File: src/rtl/stream_fifo.sv
// stream_fifo: first-word-fall-through FIFO with valid/ready on both sides.
// The head entry is presented from a register (out_data), so every output
// is a flop and there is no combinational path from input to output.
//
// Handshake: a transfer happens on a rising clk edge when valid && ready
// on that side. The producer holds in_data stable while in_valid is high
// and in_ready is low. The FIFO holds out_data/out_valid stable while
// out_valid is high and out_ready is low. in_ready depends only on
// internal state, never on out_ready.
module stream_fifo #(
  parameter int DATA_WIDTH = 8,
  parameter int ADDR_WIDTH = 4,
  parameter int AF_LEVEL   = 12
) (
  input  logic                  clk,
  input  logic                  rst,
  input  logic [DATA_WIDTH-1:0] in_data,
  input  logic                  in_valid,
  output logic                  in_ready,
  output logic [DATA_WIDTH-1:0] out_data,
  output logic                  out_valid,
  input  logic                  out_ready,
  output logic [ADDR_WIDTH:0]   count,
  output logic                  almost_full
);

  localparam int DEPTH = 1 << ADDR_WIDTH;
  localparam int CW    = ADDR_WIDTH + 1;
  localparam logic [CW-1:0] DEPTH_C = CW'(DEPTH);
  localparam logic [CW-1:0] AF_C    = CW'(AF_LEVEL);

  logic [DATA_WIDTH-1:0] mem_q [DEPTH];

  logic [ADDR_WIDTH-1:0] wr_ptr_q, wr_ptr_d;
  logic [ADDR_WIDTH-1:0] rd_ptr_q, rd_ptr_d;
  logic [CW-1:0]         count_q, count_d;
  logic                  in_ready_q, in_ready_d;
  logic                  out_valid_q, out_valid_d;
  logic [DATA_WIDTH-1:0] out_data_q, out_data_d;
  logic                  almost_full_q, almost_full_d;
  logic                  push, pop;

  // Handshake decode and next-state computation for pointers, count and outputs.
  always_comb begin
    push          = in_valid && in_ready_q;
    pop           = out_valid_q && out_ready;
    wr_ptr_d      = wr_ptr_q;
    rd_ptr_d      = rd_ptr_q;
    count_d       = count_q;
    out_data_d    = out_data_q;

    if (push) wr_ptr_d = wr_ptr_q + ADDR_WIDTH'(1);
    if (pop)  rd_ptr_d = rd_ptr_q + ADDR_WIDTH'(1);

    case ({push, pop})
      2'b10:   count_d = count_q + CW'(1);
      2'b01:   count_d = count_q - CW'(1);
      default: count_d = count_q;
    endcase

    // The new head is the incoming word when it lands exactly at the next
    // read slot (FIFO empty after this edge's pop); otherwise it is in memory.
    if (count_d != '0) begin
      if (push && (wr_ptr_q == rd_ptr_d)) out_data_d = in_data;
      else                                out_data_d = mem_q[rd_ptr_d];
    end

    out_valid_d   = (count_d != '0);
    in_ready_d    = (count_d != DEPTH_C);
    almost_full_d = (count_d >= AF_C);
  end

  // State registers; asynchronous reset clears everything but the storage.
  always_ff @(posedge clk or posedge rst) begin
    if (rst) begin
      wr_ptr_q      <= '0;
      rd_ptr_q      <= '0;
      count_q       <= '0;
      in_ready_q    <= 1'b0;
      out_valid_q   <= 1'b0;
      out_data_q    <= '0;
      almost_full_q <= 1'b0;
    end else begin
      wr_ptr_q      <= wr_ptr_d;
      rd_ptr_q      <= rd_ptr_d;
      count_q       <= count_d;
      in_ready_q    <= in_ready_d;
      out_valid_q   <= out_valid_d;
      out_data_q    <= out_data_d;
      almost_full_q <= almost_full_d;
    end
  end

  // Storage write on an accepted push; contents are never reset.
  always_ff @(posedge clk) begin
    if (push) mem_q[wr_ptr_q] <= in_data;
  end

  assign in_ready    = in_ready_q;
  assign out_valid   = out_valid_q;
  assign out_data    = out_data_q;
  assign count       = count_q;
  assign almost_full = almost_full_q;

endmodule
File: config.mk
export PLATFORM = asap7
export DESIGN_NAME = stream_fifo
export DESIGN_NICKNAME = d
export VERILOG_FILES = /design/src/rtl/stream_fifo.sv
export SDC_FILE = /design/constraint.sdc
export NUM_CORES = 1
export LEC_CHECK = 0
export BUFFER_PORTS_ARGS = -buffer_cell BUFx2_ASAP7_75t_R
export CAP_MARGIN = 25
export CORE_ASPECT_RATIO = 1.4
export CORE_UTILIZATION = 50
export CORNER = BC
export CTS_BUF_LIST = BUFx2_ASAP7_75t_R
export DETAILED_ROUTE_END_ITERATION = 6
export GPL_ROUTABILITY_DRIVEN = 0
export PLACE_DENSITY = 0.65
export SYNTH_ARGS = -nofsm -noshare
export SYNTH_HDL_FRONTEND = slang
export SYNTH_SLANG_ARGS = --single-unit
File: constraint.sdc
# times in ps, capacitances in fF
create_clock -name clk -period 340 [get_ports clk]
set_input_delay 17 -clock clk [delete_from_list [all_inputs] [get_ports clk]]
set_output_delay 17 -clock clk [all_outputs]
set_load 1 [all_outputs]
File: asap7_excerpts/config.mk
# Some lines of asap7/config.mk
# A value set with ?= is a default, which the design's own settings replace.
export DONT_USE_CELLS          = *x1p*_ASAP7* *xp*_ASAP7*
export DONT_USE_CELLS          += SDF* ICG*
export MIN_ROUTING_LAYER       ?= M2
export MIN_CLK_ROUTING_LAYER   ?= M4
export MAX_ROUTING_LAYER       ?= M7
File: asap7_excerpts/tech.lef
# Some lines of asap7/lef/asap7_tech_1x_201209.lef
LAYER M1
  TYPE ROUTING ;
  DIRECTION VERTICAL ;
  PITCH 0.036 ;
  WIDTH 0.018 ;
END M1
LAYER M2
  TYPE ROUTING ;
  DIRECTION HORIZONTAL ;
  WIDTH 0.018 ;
  PITCH 0.045 0.036 ;
END M2
LAYER M3
  TYPE ROUTING ;
  DIRECTION VERTICAL ;
  PITCH 0.036 ;
  WIDTH 0.018 ;
END M3
LAYER M4
  TYPE ROUTING ;
  DIRECTION HORIZONTAL ;
  PITCH 0.048 ;
  WIDTH 0.024 ;
END M4
LAYER M5
  TYPE ROUTING ;
  DIRECTION VERTICAL ;
  PITCH 0.048 ;
  WIDTH 0.024 ;
END M5
LAYER M6
  TYPE ROUTING ;
  DIRECTION HORIZONTAL ;
  PITCH 0.064 ;
  WIDTH 0.032 ;
END M6
LAYER M7
  TYPE ROUTING ;
  DIRECTION VERTICAL ;
  PITCH 0.064 ;
  WIDTH 0.032 ;
  TYPE ROUTING ;
  DIRECTION VERTICAL ;
END M7
# Some lines of asap7/lef/asap7sc7p5t_28_R_1x_220121a.lef
SITE asap7sc7p5t
  CLASS CORE ;
  SIZE 0.054 BY 0.270 ;
END asap7sc7p5t
File: asap7_excerpts/setRC.tcl
# Some lines of asap7/setRC.tcl
# Resistance in kohm and capacitance in fF, per um of wire. Final timing uses extracted values instead.
set_layer_rc -layer M2 -resistance 4.62311E-02 -capacitance 1.84542E-01
set_layer_rc -layer M3 -resistance 3.63251E-02 -capacitance 1.53955E-01
set_layer_rc -layer M4 -resistance 2.03083E-02 -capacitance 1.89434E-01
set_layer_rc -layer M5 -resistance 1.93005E-02 -capacitance 1.71593E-01
set_layer_rc -layer M6 -resistance 1.18619E-02 -capacitance 1.76146E-01
set_layer_rc -layer M7 -resistance 1.25311E-02 -capacitance 1.47030E-01
set_wire_rc -signal -resistance 3.23151E-02 -capacitance 1.73323E-01
set_wire_rc -clock -resistance 5.13971E-02 -capacitance 1.44549E-01
File: asap7_excerpts/cells.lib
/* An excerpt, not the whole library; the values are those that the flow read. It holds, for a
   selection of cell families, the type with the most total area after synthesis of the first run.
   Some cells of the worst setup path after synthesis of the first run are included. Some of that
   path's arcs have their delay table, with only the index points near the path's slews and loads.
   Where several tables fit an arc's edges, the slowest sets its delay; tables that set no delay on
   this path are left out. Further tables are examples, with their first few index points only.
   Units and nominal conditions, the same in each file, are given once. Everything else is left out.
   */
/* asap7/lib/NLDM/asap7sc7p5t_AO_RVT_FF_nldm_211120.lib.gz */
library (asap7sc7p5t_AO_RVT_FF_nldm_211120) {
  delay_model : table_lookup;
  capacitive_load_unit (1,ff);
  leakage_power_unit : "1pW";
  time_unit : "1ps";
  voltage_unit : "1V";
  nom_temperature : 0;
  nom_voltage : 0.77;
  operating_conditions (PVT_0P77V_0C) {
    process : 1;
    temperature : 0;
    voltage : 0.77;
  }
  cell (AOI211x1_ASAP7_75t_R) {
    area : 0.17496;
    leakage_power () {
      value : 49.4074;
    }
    pin (Y) {
      direction : output;
      function : "(!A1 * !B * !C) + (!A2 * !B * !C)";
    }
    pin (A1) {
      direction : input;
      capacitance : 0.91577;
    }
    pin (A2) {
      direction : input;
      capacitance : 0.997;
    }
    pin (B) {
      direction : input;
      capacitance : 0.975073;
    }
    pin (C) {
      direction : input;
      capacitance : 1.05968;
    }
  }
}
/* asap7/lib/NLDM/asap7sc7p5t_INVBUF_RVT_FF_nldm_220122.lib.gz */
library (asap7sc7p5t_INVBUF_RVT_FF_nldm_211120) {
  lu_table_template (delay_template_7x7_x1) {
    variable_1 : input_net_transition;
    variable_2 : total_output_net_capacitance;
  }
  cell (BUFx6f_ASAP7_75t_R) {
    area : 0.1458;
    pin (Y) {
      direction : output;
      function : "A";
      timing () {
        related_pin : "A";
        timing_sense : positive_unate;
        timing_type : combinational;
        cell_fall (delay_template_7x7_x1) {
          index_1 ("10, 20");
          index_2 ("2.88, 5.76");
          values ( \
            "13.3651, 14.9841", \
            "16.4406, 18.0847" \
          );
        }
      }
    }
    pin (A) {
      direction : input;
      capacitance : 1.33316;
    }
  }
  cell (INVx8_ASAP7_75t_R) {
    area : 0.1458;
    pin (Y) {
      direction : output;
      function : "!A";
      timing () {
        related_pin : "A";
        timing_sense : negative_unate;
        timing_type : combinational;
        cell_fall (delay_template_7x7_x1) {
          index_1 ("5, 10, 20");
          index_2 ("5.76, 11.52");
          values ( \
            "4.8366, 6.60901", \
            "6.00234, 8.15963", \
            "7.46872, 10.2705" \
          );
        }
      }
    }
    pin (A) {
      direction : input;
      capacitance : 5.12139;
    }
  }
}
/* asap7/lib/NLDM/asap7sc7p5t_OA_RVT_FF_nldm_211120.lib.gz */
library (asap7sc7p5t_OA_RVT_FF_nldm_211120) {
  lu_table_template (delay_template_7x7_x1) {
    variable_1 : input_net_transition;
    variable_2 : total_output_net_capacitance;
  }
  power_lut_template (power_template_7x7_x1) {
    variable_1 : input_transition_time;
    variable_2 : total_output_net_capacitance;
  }
  cell (OA21x2_ASAP7_75t_R) {
    area : 0.10206;
    leakage_power () {
      value : 118.393;
    }
    pin (Y) {
      direction : output;
      function : "(A1 * B) + (A2 * B)";
      timing () {
        related_pin : "B";
        timing_sense : positive_unate;
        timing_type : combinational;
        when : "(A1 * !A2)";
        cell_rise (delay_template_7x7_x1) {
          index_1 ("20, 40, 80");
          index_2 ("1.44, 2.88");
          values ( \
            "18.9316, 21.4773", \
            "21.713, 24.3251", \
            "25.7161, 28.3808" \
          );
        }
      }
      internal_power () {
        related_pin : "B";
        when : "(!A1 * A2)";
        rise_power (power_template_7x7_x1) {
          index_1 ("5, 10, 20");
          index_2 ("1.44, 2.88, 5.76");
          values ( \
            "0.2211, 0.231332, 0.242734", \
            "0.215092, 0.224645, 0.236653", \
            "0.210249, 0.217085, 0.221296" \
          );
        }
      }
    }
    pin (A1) {
      direction : input;
      capacitance : 0.618357;
    }
    pin (A2) {
      direction : input;
      capacitance : 0.64849;
    }
    pin (B) {
      direction : input;
      capacitance : 0.636321;
    }
  }
}
/* asap7/lib/NLDM/asap7sc7p5t_SIMPLE_RVT_FF_nldm_211120.lib.gz */
library (asap7sc7p5t_SIMPLE_RVT_FF_nldm_250407) {
  lu_table_template (delay_template_7x7) {
    variable_1 : input_net_transition;
    variable_2 : total_output_net_capacitance;
  }
  cell (AND5x2_ASAP7_75t_R) {
    area : 0.2916;
    pin (Y) {
      direction : output;
      function : "(A * B * C * D * E)";
      timing () {
        related_pin : "D";
        timing_sense : positive_unate;
        timing_type : combinational;
        cell_rise (delay_template_7x7) {
          index_1 ("10, 20");
          index_2 ("5.76, 11.52");
          values ( \
            "36.7205, 45.7916", \
            "38.3119, 47.3859" \
          );
        }
      }
    }
    pin (A) {
      direction : input;
      capacitance : 1.08663;
    }
    pin (B) {
      direction : input;
      capacitance : 1.0386;
    }
    pin (C) {
      direction : input;
      capacitance : 1.07039;
    }
    pin (D) {
      direction : input;
      capacitance : 1.03709;
    }
    pin (E) {
      direction : input;
      capacitance : 1.02537;
    }
  }
  cell (NAND2x1_ASAP7_75t_R) {
    area : 0.08748;
    cell_leakage_power : 73.0228;
    leakage_power () {
      value : 73.0228;
    }
    pin (Y) {
      direction : output;
      function : "(!A) + (!B)";
    }
    pin (A) {
      direction : input;
      capacitance : 1.07898;
    }
    pin (B) {
      direction : input;
      capacitance : 1.08055;
    }
  }
  cell (NOR2x1_ASAP7_75t_R) {
    area : 0.08748;
    cell_leakage_power : 45.8729;
    leakage_power () {
      value : 45.8729;
    }
    pin (Y) {
      direction : output;
      function : "(!A * !B)";
    }
    pin (A) {
      direction : input;
      capacitance : 1.08944;
    }
    pin (B) {
      direction : input;
      capacitance : 1.10419;
    }
  }
}
/* asap7/lib/NLDM/asap7sc7p5t_SEQ_RVT_FF_nldm_220123.lib */
library (asap7sc7p5t_SEQ_RVT_FF_nldm_220123) {
  power_lut_template (passive_power_template_7x1) {
    variable_1 : input_transition_time;
  }
  cell (DFFHQNx1_ASAP7_75t_R) {
    area : 0.2916;
    leakage_power () {
      value : 150.698;
    }
    pin (QN) {
      direction : output;
      function : "IQN";
    }
    pin (CLK) {
      direction : input;
      capacitance : 0.52201;
      internal_power () {
        when : "(!D * !QN)";
        fall_power (passive_power_template_7x1) {
          index_1 ("5, 10");
          values ( \
            "0.729938, 0.724046" \
          );
        }
      }
    }
    pin (D) {
      direction : input;
      capacitance : 0.62135;
    }
    ff (IQN,IQNN) {
      clocked_on : "CLK";
      next_state : "!D";
    }
  }
}
**Cells and area after synthesis of the first run, for the excerpt's cell types**

Cells by type:

| library cell | count | area of all instances (um^2) |
|---|---|---|
| DFFHQNx1 | 128 | 37.325 |
| OA21x2 | 132 | 13.472 |
| AOI211x1 | 64 | 11.197 |
| NAND2x1 | 77 | 6.736 |
| NOR2x1 | 68 | 5.949 |
| BUFx6f | 4 | 0.583 |
| AND5x2 | 1 | 0.292 |
| INVx8 | 1 | 0.146 |
| types not in the excerpt (35) | 293 | 34.161 |
| total | 768 | 109.860 |

**Slew, load and delay along the worst setup path after synthesis of the first run**

Ideal clock, no wire load.

- Path kind: flip-flop to flip-flop
- Clock arrival at the launching flip-flop: 0.0 ps

Arc by arc:

| library cell | timing arc | transitions | slew at the input (ps) | fanout | load capacitance (fF) | cell delay (ps) |
|---|---|---|---|---|---|---|
| DFFASRHQNx1 | CLK to QN | rise to rise | 0.0 | 1 | 1.33 | 38.4 |
| BUFx6f | A to Y | rise to rise | 17.7 | 7 | 9.02 | 18.1 |
| INVx8 | A to Y | rise to fall | 12.6 | 6 | 4.87 | 6.0 |
| OA211x2 | C to Y | fall to fall | 6.6 | 1 | 1.33 | 27.4 |
| BUFx6f | A to Y | fall to fall | 11.0 | 5 | 4.98 | 14.8 |
| FAx1 | CI to CON | fall to rise | 7.7 | 4 | 2.47 | 23.6 |
| OA21x2 | B to Y | rise to rise | 45.1 | 1 | 0.52 | 20.5 |
| AO32x1 | A3 to Y | rise to rise | 6.7 | 1 | 1.01 | 18.4 |
| XNOR2x2 | B to Y | rise to rise | 11.7 | 3 | 2.33 | 23.6 |
| AND5x2 | D to Y | rise to rise | 11.6 | 9 | 8.88 | 41.9 |
| AO21x1 | B to Y | rise to rise | 33.8 | 1 | 0.62 | 15.6 |
| OA22x2 | B2 to Y | rise to rise | 7.9 | 1 | 0.62 | 15.5 |

- Data arrival time: 263.9 ps
- Required time: 325.4 ps
- Slack: 61.5 ps

==> results of run 1 <==
[state kept, by name, summed over array words and instances (netlist names)]
register and cells:
mem_q 128, out_data 8, count 5, rd_ptr_q 4
wr_ptr_q 4, almost_full 1, in_ready 1, out_valid 1
[kinds of logic (layout without fill, tap and decap cells)]
group / Yosys count / count (layout)
buffers and inverters: 99 / 128
adders and majority gates: 1 / 1
DFF: 152 / 152
other: 1 / 24
and+or+nand+nor: 197 / 197
xor gates and xnor gates: 10 / 10
AOI/OAI and AO/OA: 308 / 308
[worst min path at each step]
stage / slack (ps) / cells after the start / end
2_1_floorplan: 21 / 1 / mem_q[11][0]$_DFFE_PP_
3_3_place_gp: 45 / 2 / mem_q[14][4]$_DFFE_PP_
3_5_place_dp: 45 / 2 / mem_q[14][0]$_DFFE_PP_
4_1_cts: 1 / 3 / count[1]$_DFF_PP0_
5_1_grt: 3 / 5 / count[1]$_DFF_PP0_
6_report: 7 / 5 / out_data[3]$_DFFE_PP0P_
[cell usage in the layout (no fill, tap or decap), drive strengths merged, types with 2 or more instances in the layout]
cell type / Yosys / layout
OA33: 16 / 16
XNOR2: 9 / 9
OAI21: 3 / 3
DFFHQN: 128 / 128
AND2: 13 / 13
BUF: 67 / 84
OA21: 132 / 132
OR4: 5 / 5
OR3: 6 / 6
AND3: 18 / 18
INV: 32 / 44
AO21: 76 / 76
OA211: 2 / 2
DFFASRHQN: 24 / 24
OA22: 8 / 8
NAND2: 77 / 77
TIEHI: 1 / 24
OR2: 3 / 3
OR5: 3 / 3
AOI211: 64 / 64
NOR2: 69 / 69
AO22: 2 / 2
[metal layers]
layer  track usage  wire, µm  up-vias
M2          0.2211       871     4131
M3          0.2141      1215      376
M6               0         0        0
M7               0         0        -
M4         0.02179       171       50
M1               -         -     2753
M5         0.02364        48        0
[synth_stat cells, types with 2 or more instances]
cell	instances	area (µm²)
BUFx3_ASAP7_75t_R	9	0.7873
OR4x1_ASAP7_75t_R	4	0.4082
AOI211x1_ASAP7_75t_R	64	11.20
AND3x1_ASAP7_75t_R	17	1.487
DFFASRHQNx1_ASAP7_75t_R	24	9.098
AO22x2_ASAP7_75t_R	2	0.2916
OA22x2_ASAP7_75t_R	8	1.166
AND2x2_ASAP7_75t_R	13	1.137
OA211x2_ASAP7_75t_R	2	0.2333
BUFx2_ASAP7_75t_R	54	3.937
OR2x2_ASAP7_75t_R	2	0.1750
AO21x1_ASAP7_75t_R	76	6.648
NAND2x1_ASAP7_75t_R	77	6.736
BUFx6f_ASAP7_75t_R	4	0.5832
INVx2_ASAP7_75t_R	2	0.1166
DFFHQNx1_ASAP7_75t_R	128	37.32
OR5x1_ASAP7_75t_R	3	0.3499
OR3x1_ASAP7_75t_R	6	0.5249
OA33x2_ASAP7_75t_R	16	2.333
INVx1_ASAP7_75t_R	25	1.094
OA21x2_ASAP7_75t_R	132	13.47
INVx3_ASAP7_75t_R	3	0.2187
NOR2x1_ASAP7_75t_R	68	5.949
XNOR2x2_ASAP7_75t_R	8	1.283
OAI21x1_ASAP7_75t_R	3	0.3499
[through the flow]
step / area [µm²] / utilization / std cells / worst slack, ps
final: 116.7 / 0.5413 / 948 / 21.48
after global routing: 116.7 / 0.5413 / 948 / 16.70
after CTS: 116.6 / 0.5409 / 947 / 23.22
after detailed placement: 112.0 / 0.5194 / 885 / 30.58
after global placement: 112.0 / 0.5194 / 885 / 31.95
after floorplan: 110.9 / - / 791 / 61.47
[power by group]
group | switching [W] | internal [W] | leakage (nW)
Combinational | 0.000940 | 0.00104 | 39.3
Clock | 0.000259 | 0.0000972 | 1.54
Sequential | 0.000285 | 0.00129 | 21.8
[layout make-up]
type / instances / area (µm²) / share of cell area
Timing Repair Buffer: 65 / 5.001 / 0.04286
Multi-Input combinational cell: 516 / 56.40 / 0.4834
Inverter: 32 / 1.691 / 0.01450
Tap cell: 128 / 3.732 / 0.03199
Tie cell: 24 / 1.050 / 0.008998
Clock inverter: 12 / 0.9914 / 0.008498
Sequential cell: 152 / 46.42 / 0.3979
Clock buffer: 19 / 1.385 / 0.01187
[what timing repair did]
action / in CTS / in global routing
endpoints found under the setup margin: 0 / 0
setup buffers: 0 / 0
hold endpoints to repair: 155 / 2
resized for setup: 0 / 0
hold buffers: 31 / 1
[worst max-delay path, cell delays in order, from the launching register on]
cell and delay, ps:
DFFASRHQNx1_ASAP7_75t_R 73, INVx8_ASAP7_75t_R 10, OA211x2_ASAP7_75t_R 37, FAx1_ASAP7_75t_R 31, OA21x2_ASAP7_75t_R 21, AO32x1_ASAP7_75t_R 19
XNOR2x2_ASAP7_75t_R 24, AND5x2_ASAP7_75t_R 46, AO21x1_ASAP7_75t_R 18, OA22x2_ASAP7_75t_R 16
==> metrics.md, run 1 <==
| Metric | Value |
|---|---|
| Post-Route Skew | `6.674 ps` |
| Final-report setup violation count | `0` |
| Number of global-route vias before repair | `6534` |
| Deepest level of the CTS H-tree | `4` |
| Tightest Hold Check Type | `input pin to flop` |
| Critical Path Fanout Max | `9` |
| Cell area power density | `33500 nW/µm²` |
| Final wirelength | `2306 µm` |
| Num ports | `28` |
| Final count of hold timing violations | `0` |
| Via density per instance | `7.711` |
| Max-slew headroom at the worst pin | `0.4870` |
| R2r setup slk | `21 ps` |
| Kind of end point of the critical path | `flop` |
| Pin count of the biggest net entering global routing | `49` |
| Avg Synthesized Cell Area | `0.1430 µm²` |
| CP startpoint kind | `flop` |
| Seq/Total Area, Yosys | `0.4226` |
| Effective utilization at floorplan | `0.5097` |
| Area of the die | `283.8 µm²` |
| Reg-to-reg startpoint | `out_valid$_DFF_PP0_` |
| Number of input and output port buffers inserted | `27` |
| Final critical-path required period | `318.5 ps` |
| Detailed-route wire length per cell | `2.432 µm` |
| Final max-slew violation count | `0` |
| Drt first pass iters | `4` |
| Top FF cell, synth | `DFFHQNx1_ASAP7_75t_R` |
| Fill cells | `1089` |
| Clock-pin slew on the worst setup and hold paths | `30 ps` |
| Category of the critical setup timing path | `flop to flop` |
| Async SR Flop Fraction | `0.1579` |
| Simple-gate portion of the synthesized area | `0.1635` |
| Main combinational cell family by area after synthesis | `compound AO/OA/AOI/OAI gates` |
| Wire length of the first global-routing pass | `3543 µm` |
| Transition time of the tightest slew-check pin | `164.1 ps` |
| Cell area after synthesis | `109.9 µm²` |
| Worst Setup EP | `out_data[1]$_DFFE_PP0P_` |
| Cell depth of the worst flop-to-flop path | `9` |
| Root Buffer | `BUFx2_ASAP7_75t_R` |
| Skew-Pair Late Insertion Delay | `64 ps` |
| Fraction of the mapped netlist area in compound gates | `0.3332` |
| Worst Path Required | `388 ps` |
| Worst hold-check slack | `7.185 ps` |
| Reported max-cap violation count | `0` |
| Sum of internal, switching and leakage power | `0.003909 W` |
| Number of synthesized register bits | `152` |
| Global-route congestion overflow total | `0` |
| Adder-cell share of the synthesized area | `0.001858` |
| Antenna-violating nets left | `0` |
| Routed vias | `7310` |
| Maximum VDD drop | `8.674 mV` |
| Total routing resource utilization after global routing | `0.09937` |
| Setup TNS after final layout | `0 ps` |
| Hold Path Origin | `in_data[3]` |
| Clock Sinks | `152` |
| Chip height | `19.54 µm` |
| Max Root-Sink Buffers | `2` |
| Number of unique standard cell types used by synthesis | `43` |
| Placeable core area | `215.6 µm²` |
| Yosys synthesis warning count | `1` |
| Static leakage | `62.64 nW` |
| Final critical-path share of the clock period | `0.9368` |
| Number of antenna diodes | `0` |
| Drt first-iter violations | `166` |
| Proportion of layout cells with a drive suffix above 1 | `0.3598` |
| Capturing point of the worst reg2reg path | `out_data[1]$_DFFE_PP0P_` |
| HPWL after detailed placement | `1517 µm` |
| RSZ-0062 raised after global routing | `no` |
| Status | `complete, no violations` |
| Crit path launch | `out_valid$_DFF_PP0_` |
| Area overhead of the layout relative to synthesis | `6.198%` |
| Number of design rule violations left after detail routing | `0` |
| Cells after Synth | `768` |
| Inserted Clock Buffers | `17` |
| TritonCTS clock tree | `built` |
| Die width | `14.53 µm` |
| Arrival time worst endpoint | `367 ps` |
| Core Rows | `64` |
| XOR/XNOR share of the synthesized area | `0.01473` |
| Number of nets at the end of the flow | `821` |
| Highest clock rate | `3140 MHz` |
No activity file was read; power rests on OpenSTA's default activity.
==> run 2: changes to the inputs <==
RECOVER_POWER = 50   (was default)
==> run 2 against run 1 <==
  * Setup slack improved by 0.40 ps
  * Cell area hardly changed
  * Critical path depth stayed put
  * Clock skew unchanged
  * First-iteration DRC count is the same
  * Via count is essentially flat
  * Sequential share of layout area barely moved
  * Largest power group unchanged
  * Sequential cell count unchanged
  * Critical path type unchanged
  * Clock-buffer cell count did not move
  * Global-route usage stayed put
==> metrics.md, run 2 (synthesis results as in run 1) <==
| Metric | Value |
|---|---|
| Deepest level of the CTS H-tree | `4` |
| Number of design rule violations left after detail routing | `0` |
| Pin count of the biggest net entering global routing | `49` |
| Reported max-cap violation count | `0` |
| Clock-pin slew on the worst setup and hold paths | `30 ps` |
| Number of nets at the end of the flow | `821` |
| Detailed-route wire length per cell | `2.434 µm` |
| Drt first-iter violations | `166` |
| Routed vias | `7312` |
| Kind of end point of the critical path | `flop` |
| Max Root-Sink Buffers | `2` |
| Proportion of layout cells with a drive suffix above 1 | `0.3561` |
| Max-slew headroom at the worst pin | `0.4870` |
| Area overhead of the layout relative to synthesis | `6.145%` |
| HPWL after detailed placement | `1517 µm` |
| Setup TNS after final layout | `0 ps` |
| Highest clock rate | `3144 MHz` |
| Antenna-violating nets left | `0` |
| Final wirelength | `2307 µm` |
| Final instance area | `116.6 µm²` |
| Category of the critical setup timing path | `flop to flop` |
| Max FFs per register | `128` |
| Number of input and output port buffers inserted | `27` |
| Final count of hold timing violations | `0` |
| Core Rows | `64` |
| Area of the die | `283.8 µm²` |
| Final core occ | `0.5410` |
| Placed Instance Area | `112.0 µm²` |
| Final worst-path setup slack | `21.88 ps` |
| Global-route congestion overflow total | `0` |
| Final critical-path required period | `318.1 ps` |
| Sum of internal, switching and leakage power | `0.003905 W` |
| Largest Register | `mem_q` |
| Arrival time worst endpoint | `367 ps` |
| Number of antenna diodes | `0` |
| Number of global-route vias before repair | `6534` |
| Post-Route Skew | `6.674 ps` |
| Commonest non-fill, non-tap cell in the layout | `OA21x2_ASAP7_75t_R` |
| Post-CTS Resized | `0` |
| RSZ-0062 raised after global routing | `no` |
| Root Buffer | `BUFx2_ASAP7_75t_R` |
| Transition time of the tightest slew-check pin | `164.2 ps` |
| Clock Sinks | `152` |
| Final-report setup violation count | `0` |
| Cell area power density | `33490 nW/µm²` |
| Maximum VDD drop | `8.663 mV` |
| Final critical-path share of the clock period | `0.9356` |
| Static leakage | `62.52 nW` |
| Via density per instance | `7.713` |
| Effective utilization at floorplan | `0.5097` |
| Critical Path Fanout Max | `9` |
| Chip height | `19.54 µm` |
| Die width | `14.53 µm` |
| Num ports | `28` |
| CP startpoint kind | `flop` |
| Worst Path Required | `388 ps` |
| Final max-slew violation count | `0` |
| Inserted Clock Buffers | `17` |
| Drt first pass iters | `4` |
| Wire length of the first global-routing pass | `3543 µm` |
| Total routing resource utilization after global routing | `0.09937` |
| Post-Place Setup Slack | `30.58 ps` |
| TritonCTS clock tree | `built` |
| Skew-Pair Late Insertion Delay | `64 ps` |
| Status | `complete, no violations` |
| Placeable core area | `215.6 µm²` |
| Leading cell types in the layout, fill and taps excluded | `OA21x2_ASAP7_75t_R (132), DFFHQNx1_ASAP7_75t_R (128), BUFx2_ASAP7_75t_R (78)` |
| Tightest Hold Check Type | `input pin to flop` |
## run 2: final timing paths
kind | slack (ps) | start | to | cells past startpoint
worst max-delay path | 22 | out_valid$_DFF_PP0_ | out_data[1]$_DFFE_PP0P_ | 9
worst min-delay path | 7 | in_data[3] | out_data[3]$_DFFE_PP0P_ | 5
worst max register to register | 22 | out_valid$_DFF_PP0_ | out_data[1]$_DFFE_PP0P_ | 9
worst min register to register | 46 | mem_q[14][0]$_DFFE_PP_ | mem_q[14][0]$_DFFE_PP_ | 2
max in group asynchronous | 292 | rst | out_data[1]$_DFFE_PP0P_ | 4
min in group asynchronous | 15 | rst | count[1]$_DFF_PP0_ | 4
## run 2: metal layers
metal | wire [µm] | vias to the layer above | track usage
M2 | 871 | 4136 | 0.2211
M4 | 171 | 50 | 0.02179
M1 | - | 2753 | -
M3 | 1215 | 373 | 0.2141
M7 | 0 | - | 0
M5 | 48 | 0 | 0.02364
M6 | 0 | 0 | 0
## run 2: worst max-delay path: stages (launching register included)
cell	delay, ps
DFFASRHQNx1_ASAP7_75t_R	73
INVx8_ASAP7_75t_R	10
OA211x2_ASAP7_75t_R	37
FAx1_ASAP7_75t_R	31
OA21x2_ASAP7_75t_R	21
AO32x1_ASAP7_75t_R	19
XNOR2x2_ASAP7_75t_R	24
AND5x2_ASAP7_75t_R	46
AO21x1_ASAP7_75t_R	18
OA22x2_ASAP7_75t_R	16
## run 2: cell type report
type	count	area [µm²]
fill	1090	98.94
multi-input combinational	516	56.38
sequential	152	46.42
timing repair buffer	65	5.001
tap	128	3.732
inverter	32	1.648
clock buffer	19	1.385
tie	24	1.050
clock inverter	12	0.9914
## run 2: what timing repair did
item,CTS,global route
hold buffers,31,1
setup buffers,0,0
endpoints found under the hold margin,155,2
## run 2: metrics by stage
stage          hold WS [ps]  instances
4_1_cts               1.187        947
3_5_place_dp          44.95        885
2_1_floorplan         20.58        791
3_3_place_gp          44.82        885
6_report              7.238        948
5_1_grt               2.828        948
## run 2: where the power goes
group | internal, W | switching, W | leakage [nW]
Sequential | 0.00129 | 0.000285 | 21.8
Combinational | 0.00103 | 0.000938 | 39.2
Clock | 0.0000972 | 0.000259 | 1.54
Total | 0.00242 | 0.00148 | 62.5
==> run 3: changes to the inputs <==
==> constraint.sdc (replaced) <==
# times in ps, capacitances in fF
create_clock -name clk -period 340 [get_ports clk]
set_input_delay 34 -clock clk [delete_from_list [all_inputs] [get_ports clk]]
set_output_delay 34 -clock clk [all_outputs]
set_load 1 [all_outputs]
==> run 3 against run 2 <==
  * Wire length decreased by 2.6%
  * Setup slack lost 0.56 ps
  * Via count down 2.7%
  * Cell area fell by 1.6%
  * Worst hold slack worse by 3.1 ps
  * Die area unchanged
  * Clock-buffer cell count did not move
  * Combinational power hardly changed
  * Sequential power about the same
  * Clock power barely moved
  * Global-route usage is 0.18 points lower
  * Critical path type unchanged
  * Largest cell class unchanged
==> metrics.md, run 3 (synthesis results as in run 1) <==
| Metric | Value |
|---|---|
| Hold Path Origin | `in_data[3]` |
| Reported max-cap violation count | `0` |
| Placeable core area | `215.6 µm²` |
| Inserted Clock Buffers | `17` |
| Post-Route Skew | `5.957 ps` |
| Num ports | `28` |
| Final core occ | `0.5326` |
| WHS Endpoint | `mem_q[2][3]$_DFFE_PP_` |
| RSZ-0062 raised after global routing | `no` |
| Skew-Pair Late Insertion Delay | `63 ps` |
| Pin count of the biggest net entering global routing | `49` |
| Max-slew headroom at the worst pin | `0.5008` |
| Finished Layout Cells | `923` |
| Root Buffer | `BUFx2_ASAP7_75t_R` |
| Final critical-path required period | `318.7 ps` |
| Static leakage | `61.46 nW` |
| Slowest stage cell on the critical path | `DFFASRHQNx1_ASAP7_75t_R` |
| Number of antenna diodes | `0` |
| Highest clock rate | `3138 MHz` |
| Number of input and output port buffers inserted | `27` |
| Number of nets at the end of the flow | `795` |
| Final instance area | `114.8 µm²` |
| Clock Sinks | `152` |
| CP startpoint kind | `flop` |
| CP Cell Sequence | `INVx8, OA211x2, FAx1, OA21x2, AO32x1, XNOR2x2, AND5x2, AO21x1, OA22x2` |
| Category of the critical setup timing path | `flop to flop` |
| Max FFs per register | `128` |
| Max Root-Sink Buffers | `2` |
| Maximum single-stage delay on the critical path | `73 ps` |
| Final critical-path share of the clock period | `0.9373` |
| Drt first-iter violations | `175` |
| Clock-pin slew on the worst setup and hold paths | `30 ps` |
| Via density per instance | `7.711` |
| TritonCTS clock tree | `built` |
| R2r setup slk | `21 ps` |
| Area overhead of the layout relative to synthesis | `4.499%` |
| HPWL after detailed placement | `1516 µm` |
| Final-report setup violation count | `0` |
| Detailed-route wire length per cell | `2.434 µm` |
| Final count of hold timing violations | `0` |
| Chip height | `19.54 µm` |
| Leading cell types in the layout, fill and taps excluded | `OA21x2_ASAP7_75t_R (132), DFFHQNx1_ASAP7_75t_R (128), NAND2x1_ASAP7_75t_R (77)` |
| Fill cells | `1066` |
| Total routing resource utilization after global routing | `0.09757` |
| Tightest Hold Check Type | `input pin to flop` |
| Worst hold-check slack | `4.096 ps` |
| Placed Instance Area | `112.0 µm²` |
| Deepest level of the CTS H-tree | `4` |
| Worst Path Required | `388 ps` |
| Setup TNS after final layout | `0 ps` |
| Post-CTS Resized | `0` |
| Wire length of the first global-routing pass | `3493 µm` |
| Kind of end point of the critical path | `flop` |
| Final max-slew violation count | `0` |
| Status | `complete, no violations` |
| Number of design rule violations left after detail routing | `0` |
| Count of placed standard cells including taps | `885` |
| Capturing point of the worst reg2reg path | `out_data[1]$_DFFE_PP0P_` |
| Proportion of layout cells with a drive suffix above 1 | `0.3358` |
| Drt first pass iters | `4` |
| Routed vias | `7117` |
| Area of the die | `283.8 µm²` |
| Antenna-violating nets left | `0` |
| Critical Path Fanout Max | `9` |
| Number of global-route vias before repair | `6468` |
| Maximum VDD drop | `7.455 mV` |
| Die width | `14.53 µm` |
| Cell area power density | `33940 nW/µm²` |
| Cell depth of the worst flop-to-flop path | `9` |
| Arrival time worst endpoint | `367 ps` |
| Number of cells on the worst hold path | `2` |
| Transition time of the tightest slew-check pin | `159.8 ps` |
| Commonest non-fill, non-tap cell in the layout | `OA21x2_ASAP7_75t_R` |
| Final wirelength | `2247 µm` |
| Effective utilization at floorplan | `0.5097` |
| Reg-to-reg startpoint | `out_valid$_DFF_PP0_` |
| Largest Register | `mem_q` |
| Global-route congestion overflow total | `0` |
| Core Rows | `64` |
run 3: layout make-up:
cell class / count / area, µm² / share of cell area
Tap cell: 128 / 3.732 / 0.03251
Tie cell: 24 / 1.050 / 0.009144
Clock buffer: 19 / 1.385 / 0.01207
Inverter: 32 / 1.648 / 0.01435
Multi-Input combinational cell: 516 / 56.38 / 0.4911
Clock inverter: 13 / 1.021 / 0.008890
Sequential cell: 152 / 46.42 / 0.4044
Timing Repair Buffer: 39 / 3.164 / 0.02756
run 3: what timing repair did:
item / in CTS / in global routing
setup endpoints to repair: 0 / 0
hold buffers: 0 / 6
setup buffers: 0 / 0
hold endpoints to repair: 0 / 10
run 3: critical path, delay by kind of cell (launching register included):
kind	cells	cell delay (ps)
AOI/OAI and AO/OA	5	112
buffers and inverters	1	10
xor gates and xnor gates	1	25
DFF	1	73
adders and majority gates	1	31
and+or+nand+nor	1	46
run 3: worst max path at each step:
stage	startpoint	endpoint	slack, ps
6_report	out_valid$_DFF_PP0_	out_data[1]$_DFFE_PP0P_	21
2_1_floorplan	out_valid$_DFF_PP0_	out_data[0]$_DFFE_PP0P_	61
3_3_place_gp	out_valid$_DFF_PP0_	out_data[5]$_DFFE_PP0P_	32
4_1_cts	out_valid$_DFF_PP0_	out_data[1]$_DFFE_PP0P_	24
3_5_place_dp	out_valid$_DFF_PP0_	out_data[5]$_DFFE_PP0P_	31
5_1_grt	out_valid$_DFF_PP0_	out_data[1]$_DFFE_PP0P_	16
run 3: per-layer routing:
metal	vias to the layer above	part of all wire	wire length (µm)	global-route usage
M2	4010	0.38	849	0.2180
M1	2702	-	-	-
M6	0	0	0	0
M5	0	0.026	58	0.02649
M3	353	0.52	1164	0.2071
M4	52	0.078	175	0.02096
M7	-	0	0	0
run 3: per-stage QoR:
| step | worst slack, ps | power (W) |
|---|---|---|
| finish | 21.32 | 0.003896 |
| global route | 15.88 | 0.004022 |
| CTS | 24.35 | 0.003897 |
| detailed placement | 30.78 | 0.003554 |
| global placement | 32.37 | 0.003541 |
| floorplan | 61.47 | 0.003357 |
run 3: power breakdown:
group	internal, W	switching, W	total (W)
clock	0.0000972	0.000259	0.000356
combinational	0.00103	0.000934	0.00196
sequential	0.00129	0.000285	0.00158
total	0.00242	0.00148	0.00390
